===== src/rtl/ai_sequencer_pkg.sv =====
// Shared types and constants for the AI-move sequencer and its Avalon-MM bus master.
package ai_sequencer_pkg;

    localparam int unsigned BoardCells = 100;
    localparam int unsigned IndexW     = 7;
    localparam int unsigned ShipsW     = 5;
    localparam int unsigned AddrW      = 3;
    localparam int unsigned DataW      = 64;

    // Accelerator slave register map.
    localparam logic [AddrW-1:0] AddrCtrl   = 3'd0;
    localparam logic [AddrW-1:0] AddrFired0 = 3'd1;
    localparam logic [AddrW-1:0] AddrFired1 = 3'd2;
    localparam logic [AddrW-1:0] AddrShips  = 3'd3;
    localparam logic [AddrW-1:0] AddrResult = 3'd4;

    typedef enum logic [2:0] {
        StIdle,
        StWrF0,
        StWrF1,
        StWrShip,
        StWrStart,
        StPoll,
        StRdRes,
        StResp
    } seq_state_e;

    function automatic logic index_in_range(input logic [IndexW-1:0] idx);
        return idx < IndexW'(BoardCells);
    endfunction

endpackage


===== src/rtl/ai_bus_master.sv =====
// Single-transfer Avalon-MM master: runs one read or write per request and aborts it
// once the slave has stalled for STALL_MAX consecutive cycles.
module ai_bus_master
    import ai_sequencer_pkg::*;
#(
    parameter int unsigned STALL_MAX = 255
) (
    input  logic             clock,
    input  logic             reset,
    input  logic             xfer_req,
    input  logic             xfer_write,
    input  logic [AddrW-1:0] xfer_addr,
    input  logic [DataW-1:0] xfer_wdata,
    output logic             xfer_done,
    output logic             xfer_abort,
    output logic [AddrW-1:0] ai_addr,
    output logic             ai_write,
    output logic             ai_read,
    output logic [DataW-1:0] ai_wdata,
    input  logic             ai_waitrequest
);

    localparam int unsigned StallW = $clog2(STALL_MAX + 1);

    logic [StallW-1:0] stall_cnt_q, stall_cnt_d;
    logic              rd_arm_q, rd_arm_d;
    logic              cmd;
    logic              stalled;

    // Reads are armed one cycle after being requested, so consecutive reads are always
    // separated by an idle bus cycle.
    assign cmd        = xfer_req && (xfer_write || rd_arm_q);
    assign stalled    = cmd && ai_waitrequest;
    assign xfer_done  = cmd && !ai_waitrequest;
    assign xfer_abort = stalled && (stall_cnt_q == StallW'(STALL_MAX - 1));

    assign ai_write = cmd && xfer_write;
    assign ai_read  = cmd && !xfer_write;
    assign ai_addr  = cmd ? xfer_addr : '0;
    assign ai_wdata = ai_write ? xfer_wdata : '0;

    always_comb begin
        stall_cnt_d = '0;
        if (stalled && !xfer_abort) begin
            stall_cnt_d = stall_cnt_q + 1'b1;
        end
        rd_arm_d = xfer_req && !xfer_write && !xfer_done && !xfer_abort;
    end

    always_ff @(posedge clock) begin
        if (reset) begin
            stall_cnt_q <= '0;
            rd_arm_q    <= 1'b0;
        end else begin
            stall_cnt_q <= stall_cnt_d;
            rd_arm_q    <= rd_arm_d;
        end
    end

endmodule


===== src/rtl/ai_sequencer.sv =====
// Drives one AI move request through the accelerator: load board, start, poll for done,
// read the chosen cell and hand it to the game logic with an error flag.
module ai_sequencer
    import ai_sequencer_pkg::*;
#(
    parameter int unsigned STALL_MAX = 255,
    parameter int unsigned POLL_MAX  = 4095
) (
    input  logic                  clock,
    input  logic                  reset,
    input  logic                  req_valid,
    output logic                  req_ready,
    input  logic [BoardCells-1:0] fired_in,
    input  logic [ShipsW-1:0]     ships_in,
    output logic                  res_valid,
    input  logic                  res_ready,
    output logic [IndexW-1:0]     res_index,
    output logic                  res_error,
    output logic [AddrW-1:0]      ai_addr,
    output logic                  ai_write,
    output logic                  ai_read,
    output logic [DataW-1:0]      ai_wdata,
    input  logic                  ai_waitrequest,
    input  logic [DataW-1:0]      ai_rdata
);

    localparam int unsigned PollW = $clog2(POLL_MAX + 1);

    seq_state_e            state_q, state_d;
    logic [BoardCells-1:0] fired_q;
    logic [ShipsW-1:0]     ships_q;
    logic [PollW-1:0]      poll_cnt_q;
    logic [IndexW-1:0]     res_index_q;
    logic                  res_error_q;

    logic             xfer_req, xfer_write, xfer_done, xfer_abort;
    logic [AddrW-1:0] xfer_addr;
    logic [DataW-1:0] xfer_wdata;
    logic             accept, poll_done, poll_limit, result_ok;

    assign accept     = req_valid && req_ready;
    assign poll_done  = ai_rdata[0];
    assign poll_limit = (poll_cnt_q == PollW'(POLL_MAX - 1));
    assign result_ok  = index_in_range(ai_rdata[IndexW-1:0]);

    assign res_index = res_index_q;
    assign res_error = res_error_q;

    ai_bus_master #(
        .STALL_MAX (STALL_MAX)
    ) u_bus_master (
        .clock          (clock),
        .reset          (reset),
        .xfer_req       (xfer_req),
        .xfer_write     (xfer_write),
        .xfer_addr      (xfer_addr),
        .xfer_wdata     (xfer_wdata),
        .xfer_done      (xfer_done),
        .xfer_abort     (xfer_abort),
        .ai_addr        (ai_addr),
        .ai_write       (ai_write),
        .ai_read        (ai_read),
        .ai_wdata       (ai_wdata),
        .ai_waitrequest (ai_waitrequest)
    );

    always_ff @(posedge clock) begin
        if (reset) begin
            state_q <= StIdle;
        end else begin
            state_q <= state_d;
        end
    end

    always_comb begin
        state_d = state_q;
        unique case (state_q)
            StIdle: begin
                if (req_valid) state_d = StWrF0;
            end
            StWrF0: begin
                if (xfer_abort)     state_d = StResp;
                else if (xfer_done) state_d = StWrF1;
            end
            StWrF1: begin
                if (xfer_abort)     state_d = StResp;
                else if (xfer_done) state_d = StWrShip;
            end
            StWrShip: begin
                if (xfer_abort)     state_d = StResp;
                else if (xfer_done) state_d = StWrStart;
            end
            StWrStart: begin
                if (xfer_abort)     state_d = StResp;
                else if (xfer_done) state_d = StPoll;
            end
            StPoll: begin
                if (xfer_abort) begin
                    state_d = StResp;
                end else if (xfer_done) begin
                    if (poll_done)       state_d = StRdRes;
                    else if (poll_limit) state_d = StResp;
                end
            end
            StRdRes: begin
                if (xfer_abort || xfer_done) state_d = StResp;
            end
            StResp: begin
                if (res_ready) state_d = StIdle;
            end
            default: state_d = StIdle;
        endcase
    end

    always_comb begin
        req_ready  = 1'b0;
        res_valid  = 1'b0;
        xfer_req   = 1'b0;
        xfer_write = 1'b0;
        xfer_addr  = AddrCtrl;
        xfer_wdata = '0;
        unique case (state_q)
            StIdle: req_ready = 1'b1;
            StWrF0: begin
                xfer_req   = 1'b1;
                xfer_write = 1'b1;
                xfer_addr  = AddrFired0;
                xfer_wdata = fired_q[63:0];
            end
            StWrF1: begin
                xfer_req   = 1'b1;
                xfer_write = 1'b1;
                xfer_addr  = AddrFired1;
                xfer_wdata = {28'b0, fired_q[BoardCells-1:64]};
            end
            StWrShip: begin
                xfer_req   = 1'b1;
                xfer_write = 1'b1;
                xfer_addr  = AddrShips;
                xfer_wdata = {59'b0, ships_q};
            end
            StWrStart: begin
                xfer_req   = 1'b1;
                xfer_write = 1'b1;
                xfer_addr  = AddrCtrl;
                xfer_wdata = 64'd1;
            end
            StPoll: begin
                xfer_req  = 1'b1;
                xfer_addr = AddrCtrl;
            end
            StRdRes: begin
                xfer_req  = 1'b1;
                xfer_addr = AddrResult;
            end
            StResp: res_valid = 1'b1;
            default: ;
        endcase
    end

    // Board snapshot, poll count and result; any abort reports cell 0 with the error flag.
    always_ff @(posedge clock) begin
        if (reset) begin
            fired_q     <= '0;
            ships_q     <= '0;
            poll_cnt_q  <= '0;
            res_index_q <= '0;
            res_error_q <= 1'b0;
        end else if (accept) begin
            fired_q     <= fired_in;
            ships_q     <= ships_in;
            poll_cnt_q  <= '0;
            res_index_q <= '0;
            res_error_q <= 1'b0;
        end else if (xfer_abort) begin
            res_index_q <= '0;
            res_error_q <= 1'b1;
        end else if (xfer_done) begin
            if (state_q == StPoll && !poll_done) begin
                poll_cnt_q <= poll_cnt_q + 1'b1;
                if (poll_limit) begin
                    res_index_q <= '0;
                    res_error_q <= 1'b1;
                end
            end else if (state_q == StRdRes) begin
                res_index_q <= result_ok ? ai_rdata[IndexW-1:0] : '0;
                res_error_q <= !result_ok;
            end
        end
    end

endmodule


===== config.mk =====
export PLATFORM = asap7
export DESIGN_NAME = ai_sequencer
export DESIGN_NICKNAME = d
export VERILOG_FILES = /design/src/rtl/ai_sequencer_pkg.sv /design/src/rtl/ai_bus_master.sv /design/src/rtl/ai_sequencer.sv
export SDC_FILE = /design/constraint.sdc
export NUM_CORES = 1
export LEC_CHECK = 0
export ABC_AREA = 1
export BUFFER_PORTS_ARGS = -buffer_cell BUFx2_ASAP7_75t_R
export CAP_MARGIN = 20
export CORE_ASPECT_RATIO = 1.1
export CORE_MARGIN = 1
export CORE_UTILIZATION = 56
export CORNER = WC
export CTS_CLUSTER_DIAMETER = 8
export DETAILED_ROUTE_END_ITERATION = 6
export GPL_TIMING_DRIVEN = 0
export PLACE_DENSITY = 0.87
export SKIP_CTS_REPAIR_TIMING = 1
export SLEW_MARGIN = 40
export SYNTH_ARGS = -nofsm -noshare
export SYNTH_HDL_FRONTEND = slang
export SYNTH_SLANG_ARGS = --single-unit

===== constraint.sdc =====
# times in ps, capacitances in fF
create_clock -name clock -period 1206 [get_ports clock]
set_input_delay 120.6 -clock clock [delete_from_list [all_inputs] [get_ports clock]]
set_output_delay 120.6 -clock clock [all_outputs]
set_load 0.5 [all_outputs]

Word level (Yosys, flattened, before mapping):

Index checks and enable logic that the tools add are counted.

* bitwise operators: 2
* shift operators: 0
* multipliers: 0
* $lt $le $gt $ge: 1
* reduce and logical (&&, ||, !) cells: 33
* equal/unequal tests: 20
* add/subtract/negate cells: 2
* muxes and demuxes: 33
* divide/modulo/power cells: 0

Operator list (number)
* 64-bit case mux with 4 select lines: 1
* 64-bit two-way mux: 1
* 3-bit two-way mux: 16
* 7-bit two-way mux: 4
* 3-bit case mux with 8 select lines: 1
* 3-bit by 1-bit != test with 1-bit output (second input constant): 5
* 12-bit by 1-bit adder with 12-bit output (second input constant): 1
* 12-bit equality test (second input constant): 1
* 3-bit equality test (second input constant): 4
* 1-bit logical AND: 12
* 3-bit case mux with 4 select lines: 1
* 1-bit two-way mux: 9
* 3-bit AND reduction: 3
* 9-bit AND reduction: 1
* 8-bit by 1-bit adder with 8-bit output (second input constant): 1
* 8-bit equality test (second input constant): 1
* 2-bit != test (second input constant): 4
* 7-bit < comparator (second input constant): 1
* 3-bit by 2-bit equality test with 1-bit output (second input constant): 2
* 1-bit logical NOT: 6
* 6-bit OR reduction: 1
* 4-bit by 3-bit != test with 1-bit output (second input constant): 1
* 2-bit nonzero test: 2
* 2-bit OR reduction: 2
* 8 further kinds: 10

* output and inout port bits: 79
* memories: 0
* register bits: 137
* input port bits: 174
* ROM bits: 0
* memory bits (writable): 0
* latch bits: 0

Longest topological paths before layout:

Gate-level depths: netlist of run 1.

* word-level depth: 11
* depth in mapped cells: 11

Modules after synthesis:

A second synthesis of run 1 with hierarchy kept.

* cells, all modules: 909
* area, all modules: 108.111 um2

Modules (own cells, without submodules)
* ai_sequencer: area an instance 93.035 um2, cells each 759, sequential area each 37.325 um2, times used 1
* ai_bus_master: area an instance 15.076 um2, cells each 150, sequential area each 2.624 um2, times used 1

Least setup slack after synthesis of run 1:

No wires, ideal clock.

* path type: register to register
* from: register state_q[1]
* to: register res_index_q[0] (netlist: res_index[0])
* library setup time: 29.8 ps
* data required time: 1176.2 ps
* data arrival time: 433.5 ps
* path slack: 742.7 ps
* cell stages (with the launch flop): 11
* period minus slack after synthesis: 463.3 ps
* cells stage by stage: DFFHQNx1 -> BUFx6f -> NAND2x2 -> XOR2x2 -> OAI21x1 -> NOR2x2 -> OAI21x1 -> NOR2x2 -> INVx3 -> NAND2x1 -> AOI21x1

* cells in the longest elaborated chain, start to end: 8
* elaborated cells between the ends (all ways): 24
* classes of those cells: eq/ne (7); mux (4); reduce/logical (13)

RTL lines
* start: declaration: RTL line ai_sequencer.sv:29 `seq_state_e state_q, state_d;`
* start signal: assignment: RTL line ai_sequencer.sv:69 `state_q <= StIdle;`
* start signal: assignment: RTL line ai_sequencer.sv:71 `state_q <= state_d;`
* 3-bit equality test (tied with other cells): RTL line ai_sequencer.sv:122 `unique case (state_q)`
* 4-bit OR reduction (no line)
* 1-bit two-way mux: RTL line ai_sequencer.sv:122
* 1-bit logical OR: RTL line ai_bus_master.sv:32 `assign cmd = xfer_req && (xfer_write || rd_arm_q);`
* 1-bit logical AND: RTL line ai_bus_master.sv:32
* 1-bit logical AND: RTL line ai_bus_master.sv:33 `assign stalled = cmd && ai_waitrequest;`
* 1-bit logical AND: RTL line ai_bus_master.sv:35 `assign xfer_abort = stalled && (stall_cnt_q == StallW'(STALL_MAX - 1));`
* 3-bit OR reduction (no line)
* end signal: assignment: RTL line ai_sequencer.sv:186 `res_index_q <= result_ok ? ai_rdata[IndexW-1:0] : '0;`
* end: declaration: RTL line ai_sequencer.sv:33 `logic [IndexW-1:0] res_index_q;`

Several ways; a longest one is shown, not always the timed one.
A chain may end at the register's enable or synchronous reset.

Final worst setup path of run 1:

* from: register state_q[1]
* to: output port ai_wdata[33]

* cells in the longest elaborated chain, start to end: 7
* elaborated cells between the ends (all ways): 15
* classes of those cells: eq/ne (6); mux (4); reduce/logical (5)

RTL lines
* 3-bit equality test (tied with other cells): RTL line ai_sequencer.sv:122
* 4-bit OR reduction (no line)
* 1-bit two-way mux: RTL line ai_sequencer.sv:122
* 1-bit logical OR: RTL line ai_bus_master.sv:32
* 1-bit logical AND: RTL line ai_bus_master.sv:32
* 1-bit logical AND: RTL line ai_bus_master.sv:37 `assign ai_write = cmd && xfer_write;`
* 64-bit two-way mux *: RTL line ai_bus_master.sv:40 `assign ai_wdata = ai_write ? xfer_wdata : '0;`
* end: declaration: RTL line ai_sequencer.sv:22 `output logic [DataW-1:0] ai_wdata,`

Mark *: on every way between the ends. The rest lies on a longest branch, timed or not.

==> results of run 1 <==
==> Yosys cell counts, drive strengths merged <==
library cell,instances
AND2,10
AND3,56
AO21,12
AO221,5
AO32,31
AOI21,17
AOI22,1
BUF,91
DFFHQN,137
INV,147
NAND2,40
NOR2,31
NOR3,1
OA21,201
OA211,5
OA22,1
OAI21,13
OR2,4
OR3,12
XOR2,7
==> kinds of logic after synthesis <==
logic type | Yosys count | synth area share, %
AO/OA/AOI/OAI | 286 | 30.69
flip-flops | 137 | 40.48
AND/OR/NAND/NOR | 154 | 14.10
buffers and inverters | 238 | 13.59
XOR/XNOR | 7 | 1.138
==> metrics by stage <==
step / std cells / hold WS (ps) / cell area [sq um] / power (W)
floorplan: 822 / 77.13 / 98.68 / 0.0002943
global placement: 1118 / 79.93 / 115.8 / 0.0003284
detailed placement: 1118 / 80.22 / 115.8 / 0.0003300
CTS: 1150 / 23.77 / 122.0 / 0.0004494
global route: 1150 / 21.36 / 122.0 / 0.0004625
finish: 1150 / 26.40 / 122.0 / 0.0004494
==> registers in the layout (all words and copies together) (netlist names) <==
name and count:
state_q 3, fired_q 100, poll_cnt_q 12, res_error 1
ships_q 5, u_bus_master.rd_arm_q 1, u_bus_master.stall_cnt_q 8, res_index 7
==> worst paths after layout <==
kind / startpoint / to / slack (ps) / cells past startpoint
worst max-delay path: state_q[1] / ai_wdata[33] / 544 / 7
worst min-delay path: reset / state_q[0] / 26 / 2
worst max register to register: state_q[1] / res_index[3] / 693 / 10
worst min register to register: poll_cnt_q[3] / poll_cnt_q[3] / 80 / 1
==> area by class of cell <==
cell class | instances | share of cell area, %
Timing Repair Buffer | 194 | 11.60
Clock inverter | 4 | 0.3108
Inverter | 147 | 5.320
Multi-Input combinational cell | 447 | 37.15
Sequential cell | 137 | 32.76
Buffer | 91 | 5.678
Clock buffer | 28 | 4.746
Tap cell | 102 | 2.439
==> report_power, final <==
group | leakage (nW) | internal, W | total, W | switching, W
logic | 1150 | 0.0000845 | 0.000168 | 0.0000821
registers | 376 | 0.000152 | 0.000160 | 0.00000757
clock network | 125 | 0.0000791 | 0.000122 | 0.0000428
total | 1650 | 0.000315 | 0.000449 | 0.000132
==> layer usage <==
layer / GRT usage [%] / share of wire, %
M2: 24.70 / 35
M3: 22.94 / 46
M4: 4.998 / 12
M5: 5.068 / 5.9
M6: 0 / 0
M7: 0 / 0
==> flow_metrics.tcl, run 1 <==
set metrics [dict create \
    worst_setup_margin_ps 544.4 \
    synth_top_area_cell "DFFHQNx1_ASAP7_75t_R" \
    final_core_utilization_pct 70.39 \
    path_class "flip-flop to output port" \
    outcome "completed" \
    ys_seq_area_share_pct 40.48 \
    chipWidth_um 14.66 \
    placementRows 51 \
    htree_num_levels 4 \
    setup_repair_after_global_routing_missed_its_margin "false" \
    crit_buf_inv 5 \
    power.density_cell_area_mw_per_mm2 3685 \
    yosysWarningCount 1 \
    sequential_cell_area_sq_um 39.95 \
    route.final.wire_length_um 2207 \
    area_added_between_synthesis_and_finish_pct 23.60 \
    max_stage_delay_ps 87 \
    mean_post_synth_cell_area_sq_um 0.1200 \
    io_buffers 194 \
    synth_top_area_share_pct 40.48 \
    fin_crit_ps 661.6 \
    clk_pin_slew_worst_paths_ps 22 \
    top_post_synthesis_cells_by_area "DFFHQNx1_ASAP7_75t_R (40%), OA21x2_ASAP7_75t_R (21%), BUFx2_ASAP7_75t_R (6.4%)" \
    last_weighted_congestion_value_of_the_routability_driven_placer 0.5824 \
    cts_num_sinks 137 \
    dp_worst_setup_slack_ps 676.6 \
    layout_commonest_cell "BUFx2_ASAP7_75t_R" \
    grt_max_degree 17 \
    p_leak_nw 1652 \
    clock.fmax_mhz 1511 \
    setup_viol_count_final 0 \
    dr_wl_m3_um 1023 \
    nets 1209 \
    wl_m2_um 776 \
    post_synthesis_register_bit_count 137 \
    path_cells "BUFx6f > INVx1 > AND3x1 > BUFx2 > AO32x1 > BUFx2 > BUFx2" \
    postSynthCellCount 822 \
    layout.cells.most_common_list "BUFx2_ASAP7_75t_R (281), OA21x2_ASAP7_75t_R (201), INVx1_ASAP7_75t_R (144)" \
    worst_setup_path_start_kind "flip-flop" \
    timing.max_slew.rel_slack_pct 54.28 \
    critical_path_required_ps 1085 \
    cap_violations 0 \
    cts_tree "done" \
    timing.critical_path.fanout_max 10 \
    grtUsageTotal_pct 11.75 \
    grt_pass1_vias 7455 \
    skew_ps 8.563 \
    number_of_antenna_cells_inserted 0 \
    post_synth_net_total 996 \
    cts_made_buffers 17 \
    worst_skew_pair.late_latency_ps 124 \
    dr.first_iter.drc_count 230 \
    multi_input_area_sq_um 45.31 \
    cpLargestDelayFamily "buffers and inverters" \
    m4RoutedLength_um 275 \
    number_of_distinct_library_cells_after_synthesis 25 \
    syn_area_sq_um 98.68 \
    die_area_sq_um 233.4 \
    crit_path_top_delay_cell "AND3x1_ASAP7_75t_R" \
    tightestPinTransition_ps 146.3 \
    power.ir.vdd_worst_v 0.001328 \
    final_layout_size_suffix_gt1_share_pct 52.77 \
    route.vias.total 7744 \
    via_per_inst 6.734 \
    design.core.area_sq_um 173.3 \
    detailed_placement_hpwl_um 1685 \
    clock_tree.root_cell "BUFx4_ASAP7_75t_R" \
    drc 0 \
    finalHoldViolations 0 \
    die_h_um 15.92 \
    post-route-period-util_pct 54.86 \
    worst-endpoint-arrival_ps 541 \
    post_drt_wl_per_cell_um 1.919 \
    final-max-slew-violation-count 0 \
    grt_pass1_wl_um 3475 \
    firstDrtPassIters 3 \
    fin_tns_setup_ps 0 \
    drtAntennaViolNets 0 \
    initial_core_util_pct 56.96 \
    overflow 0 \
    design.portCount 253 \
    final.fill_count 939 \
    cts-root-to-sink-buffers 2 \
    hold_class "input pin to flip-flop" \
    crit_top_cell "BUFx2_ASAP7_75t_R" \
    critical_path.endpoint_type "output port" \
]
(Power assumes the default switching activity.)
==> run 2, diff against run 1 <==
- ABC_AREA: 1 -> 0
- CORE_UTILIZATION: 56 -> 52
- PLACE_DENSITY: 0.87 -> 0.82
- clock period: 1206 -> 670 ps (I/O delays scaled with it)
==> run 2 against run 1 <==
Against the previous run:
- worst setup slack lost 520 ps
- first-iteration DRC count decreased by 34%
- cell count is 6.6% lower
- combinational power rose by 110%
- wire length shrank 2.8%
- non-clock buffer count rose by 72
- largest cell class unchanged
- largest power group unchanged
==> flow_metrics.tcl, run 2 <==
set metrics [dict create \
    top_register "fired_q" \
    firstDrtPassIters 4 \
    final.fill_count 963 \
    hold_class "input pin to flip-flop" \
    die_area_sq_um 245.8 \
    number_of_antenna_cells_inserted 0 \
    timing.max_slew.rel_slack_pct 56.41 \
    grtUsageTotal_pct 10.64 \
    dr.first_iter.drc_count 152 \
    number_of_distinct_library_cells_after_synthesis 28 \
    largest_register_ff_count 100 \
    top_regs "fired_q: 100 flops, poll_cnt_q: 12 flops, u_bus_master.stall_cnt_q: 8 flops" \
    post_drt_wl_per_cell_um 1.997 \
    detailed_placement_hpwl_um 1614 \
    ys_seq_area_share_pct 41.09 \
    worst_skew_pair.late_latency_ps 122 \
    drc 0 \
    design.core.area_sq_um 182.0 \
    asyncSetResetFlopFracSynth_pct 0 \
    post_synthesis_register_bit_count 137 \
    yosysWarningCount 1 \
    layout.cells.most_common_list "BUFx2_ASAP7_75t_R (351), DFFHQNx1_ASAP7_75t_R (137), NAND2x1_ASAP7_75t_R (117)" \
    via_per_inst 6.815 \
    setup_viol_count_final 0 \
    synth_commonest_cells "BUFx2_ASAP7_75t_R (155), DFFHQNx1_ASAP7_75t_R (137), NAND2x1_ASAP7_75t_R (117)" \
    timing.critical_path.fanout_max 10 \
    grt_max_degree 17 \
    chipWidth_um 15.04 \
    grt_pass1_vias 6990 \
    skew_ps 7.471 \
    setup_repair_after_global_routing_missed_its_margin "false" \
    htree_num_levels 4 \
    synth_top_area_cell "DFFHQNx1_ASAP7_75t_R" \
    postSynthCellCount 742 \
    placementRows 52 \
    fin_tns_setup_ps 0 \
    fin_cells 1074 \
    finalHoldViolations 0 \
    fin_hold_ws_ps 7.493 \
    cts_made_buffers 17 \
    synthMostInstantiatedCell "BUFx2_ASAP7_75t_R" \
    critical_path.endpoint_type "output port" \
    sequential_cell_area_sq_um 39.95 \
    post_synth_net_total 916 \
    layout_commonest_cell "BUFx2_ASAP7_75t_R" \
    clk_pin_slew_worst_paths_ps 23 \
    tightestPinTransition_ps 139.5 \
    post-route-period-util_pct 96.22 \
    clock_tree.root_cell "BUFx4_ASAP7_75t_R" \
    multi_input_area_sq_um 44.47 \
    cts-root-to-sink-buffers 2 \
    path_class "flip-flop to output port" \
    initial_core_util_pct 53.44 \
    cap_violations 0 \
    yosys_most_used_dff "DFFHQNx1_ASAP7_75t_R" \
    route.final.wire_length_um 2145 \
    synth_top_area_share_pct 41.09 \
    drtAntennaViolNets 0 \
    outcome "completed" \
    p_leak_nw 1573 \
    power.ir.vdd_worst_v 0.002533 \
    io_buffers 195 \
    die_h_um 16.34 \
    syn_area_sq_um 97.23 \
    worst_setup_path_start_kind "flip-flop" \
    overflow 0 \
    cts_tree "done" \
    nets 1132 \
    grt_pass1_wl_um 3347 \
    top_post_synthesis_cells_by_area "DFFHQNx1_ASAP7_75t_R (41%), OA211x2_ASAP7_75t_R (13%), BUFx2_ASAP7_75t_R (12%)" \
    power.density_cell_area_mw_per_mm2 7249 \
    final-max-slew-violation-count 0 \
    clock.fmax_mhz 1551 \
    fin_crit_ps 644.6 \
    route.vias.total 7319 \
    cts_num_sinks 137 \
    placed_cells 1041 \
    last_weighted_congestion_value_of_the_routability_driven_placer 0.5942 \
    mean_post_synth_cell_area_sq_um 0.1310 \
    critical_path_required_ps 603 \
    design.portCount 253 \
    area_added_between_synthesis_and_finish_pct 23.72 \
    final_layout_size_suffix_gt1_share_pct 56.70 \
    worst-endpoint-arrival_ps 578 \
]
## run 2: power breakdown
group / switching (W) / internal (W)
logic: 0.000170 / 0.000182
clock network: 0.0000767 / 0.000128
registers: 0.0000383 / 0.000276
## run 2: cell type report
cell class / count / share of cell area, %
clock inverters: 7 / 0.4727
flip-flops and latches: 137 / 33.21
multi-input cells: 423 / 36.97
inverters: 22 / 0.7999
repair buffers: 197 / 11.94
plain buffers: 160 / 9.865
clock buffers: 24 / 4.230
well taps: 104 / 2.521
## run 2: worst paths after layout
kind               endpoint  depth (start not counted)            from  slack (ps)
max            ai_wdata[33]                          8      state_q[0]          25
max reg2reg   poll_cnt_q[5]                          7      state_q[2]         167
min            res_index[1]                          3     ai_rdata[1]           7
min reg2reg  poll_cnt_q[10]                          2  poll_cnt_q[10]          98
## run 2: layer usage
layer	vias to the layer above	wire length, um	track usage, %
M1	2903	-	-
M2	3851	773	22.78
M3	435	975	20.19
M4	130	222	3.526
M5	0	173	5.923
M6	0	0	0
M7	-	0	0
## run 2: kinds of logic after synthesis
group                  share of synthesized area, %
flip-flops                                    41.09
XOR/XNOR                                      1.484
AO/OA/AOI/OAI                                 22.75
AND/OR/NAND/NOR                               21.50
buffers and inverters                         13.18
## run 2: critical path: stages (launching register included)
cell and delay, ps:
DFFHQNx1_ASAP7_75t_R 80, BUFx2_ASAP7_75t_R 59, INVx1_ASAP7_75t_R 27, BUFx2_ASAP7_75t_R 52, OR3x1_ASAP7_75t_R 55, BUFx2_ASAP7_75t_R 41, BUFx2_ASAP7_75t_R 64, OAI22x1_ASAP7_75t_R 38
BUFx2_ASAP7_75t_R 37
## run 2: through the flow
| stage | total power (W) | worst slack (ps) | utilization [%] | cell area (sq um) |
|---|---|---|---|---|
| 2_1_floorplan | 0.0005974 | 189.8 | - | 97.23 |
| 3_3_place_gp | 0.0006698 | 143.9 | 62.92 | 114.5 |
| 3_5_place_dp | 0.0006715 | 145.4 | 62.92 | 114.5 |
| 4_1_cts | 0.0008739 | 5.538 | 66.03 | 120.1 |
| 5_1_grt | 0.0009011 | 1.118 | 66.11 | 120.3 |
| 6_report | 0.0008720 | 25.35 | 66.11 | 120.3 |
==> run 3, diff against run 2 <==
==> constraint.sdc (replaced) <==
# times in ps, capacitances in fF
create_clock -name clock -period 670 [get_ports clock]
set_input_delay 33.5 -clock clock [delete_from_list [all_inputs] [get_ports clock]]
set_output_delay 33.5 -clock clock [all_outputs]
set_load 0.5 [all_outputs]
==> run 3 against run 2 <==
Against the previous run:
- total power rose by 1.5%
- die area unchanged
- sequential power is essentially flat
- combinational power increased by 3%
- critical path depth unchanged
- utilization rose by 4.7 points
- critical endpoint is now ai_wdata[43]
- largest power group unchanged
- highest routed layer unchanged
==> flow_metrics.tcl, run 3 (synthesized netlist as in run 2, its figures left out) <==
set metrics [dict create \
    critical_path.endpoint_type "output port" \
    final_layout_size_suffix_gt1_share_pct 61.40 \
    design.portCount 253 \
    grt_pass1_wl_um 3347 \
    multi_input_area_sq_um 44.47 \
    cts-root-to-sink-buffers 2 \
    layout_commonest_cell "BUFx2_ASAP7_75t_R" \
    tightestPinTransition_ps 139.9 \
    die_h_um 16.34 \
    critical_path_required_ps 637 \
    cts_num_sinks 137 \
    finalHoldViolations 0 \
    hold_class "input pin to flip-flop" \
    drtAntennaViolNets 0 \
    swShare_pct 32.79 \
    clock_power_share_pct 23.2 \
    initial_core_util_pct 53.44 \
    nets 1250 \
    setup_viol_count_final 0 \
    p_sw_w 0.0002901 \
    placementRows 52 \
    clock_tree.root_cell "BUFx4_ASAP7_75t_R" \
    htree_num_levels 4 \
    worst_skew_pair.late_latency_ps 123 \
    die_area_sq_um 245.8 \
    timing.max_slew.rel_slack_pct 56.28 \
    path_class "flip-flop to output port" \
    fin_crit_ps 625.3 \
    placed_cells 1041 \
    outcome "completed" \
    skew_ps 7.680 \
    number_of_antenna_cells_inserted 0 \
    last_weighted_congestion_value_of_the_routability_driven_placer 0.5942 \
    p_leak_nw 1684 \
    layout.cells.most_common_list "BUFx2_ASAP7_75t_R (470), DFFHQNx1_ASAP7_75t_R (137), NAND2x1_ASAP7_75t_R (117)" \
    dr.first_iter.drc_count 170 \
    grtUsageTotal_pct 10.64 \
    drc 0 \
    final_core_utilization_pct 70.83 \
    worst-endpoint-arrival_ps 592 \
    top_register "fired_q" \
    cts_tree "done" \
    final.fill_count 851 \
    detailed_placement_hpwl_um 1614 \
    post_drt_wl_per_cell_um 1.942 \
    sequential_cell_area_sq_um 39.95 \
    power.sequential.fraction_pct 35.6 \
    area_added_between_synthesis_and_finish_pct 32.55 \
    power.density_cell_area_mw_per_mm2 6864 \
    chipWidth_um 15.04 \
    top_regs "fired_q: 100 flops, poll_cnt_q: 12 flops, u_bus_master.stall_cnt_q: 8 flops" \
    overflow 0 \
    grt_max_degree 17 \
    fin_cells 1192 \
    fin_tns_setup_ps 0 \
    clock.fmax_mhz 1599 \
    grt_pass1_vias 6990 \
    internal_power_w 0.0005929 \
    combinationalPowerShare_pct 41.2 \
    setup_repair_after_global_routing_missed_its_margin "false" \
    firstDrtPassIters 4 \
    via_per_inst 6.718 \
    final-max-slew-violation-count 0 \
    cts_made_buffers 17 \
    post-route-period-util_pct 93.32 \
    cap_violations 0 \
    route.final.wire_length_um 2315 \
    worst_setup_path_start_kind "flip-flop" \
    design.core.area_sq_um 182.0 \
    route.vias.total 8008 \
    io_buffers 195 \
    fin_hold_ws_ps 3.931 \
    power.ir.vdd_worst_v 0.002557 \
    timing.critical_path.fanout_max 10 \
    clk_pin_slew_worst_paths_ps 23 \
    largest_register_ff_count 100 \
]
-- run 3: final timing paths --
kind	slack (ps)	to	depth (start not counted)	start
setup / recovery	45	ai_wdata[43]	8	state_q[1]
hold / removal	4	u_bus_master.rd_arm_q	4	ai_waitrequest
setup reg to reg	166	poll_cnt_q[5]	7	state_q[2]
hold reg to reg	99	poll_cnt_q[10]	2	poll_cnt_q[10]
-- run 3: power by group through the flow --
stage | Clock (W) | Sequential [W] | Combinational, W
finish | 0.000205 | 0.000315 | 0.000364
global route | 0.000213 | 0.000318 | 0.000381
CTS | 0.000207 | 0.000315 | 0.000353
detailed placement | 0 | 0.000321 | 0.000351
global placement | 0 | 0.000321 | 0.000349
floorplan | 0 | 0.000317 | 0.000281
-- run 3: routing by layer --
metal / vias to the layer above / wire (um) / global-route usage, %
M6: 0 / 0 / 0
M7: - / 0 / 0
M5: 0 / 145 / 5.923
M4: 141 / 242 / 3.526
M3: 564 / 1121 / 20.19
M1: 3139 / - / -
M2: 4164 / 807 / 22.78
-- run 3: layout make-up --
class | count | share of cell area, %
Clock buffer | 24 | 3.948
Buffer | 160 | 9.197
Multi-Input combinational cell | 423 | 34.50
Clock inverter | 7 | 0.4412
Tap cell | 104 | 2.353
Timing Repair Buffer | 315 | 17.82
Inverter | 22 | 0.7466
Sequential cell | 137 | 31.00
-- run 3: critical path, cell delays in order, from the launching register on --
cell	delay (ps)
DFFHQNx1_ASAP7_75t_R	74
BUFx2_ASAP7_75t_R	51
INVx1_ASAP7_75t_R	52
OR3x1_ASAP7_75t_R	43
BUFx2_ASAP7_75t_R	37
BUFx2_ASAP7_75t_R	63
BUFx2_ASAP7_75t_R	80
NOR2x1_ASAP7_75t_R	32
BUFx2_ASAP7_75t_R	35
-- run 3: through the flow --
stage                     power (W)  setup WS [ps]  cell area [sq um]
after floorplan           0.0005974          189.8              97.23
after global placement    0.0006698          171.3              114.5
after detailed placement  0.0006715          170.8              114.5
after CTS                 0.0008739          39.04              120.1
after global routing      0.0009122          26.92              128.9
final                     0.0008847          44.73              128.9
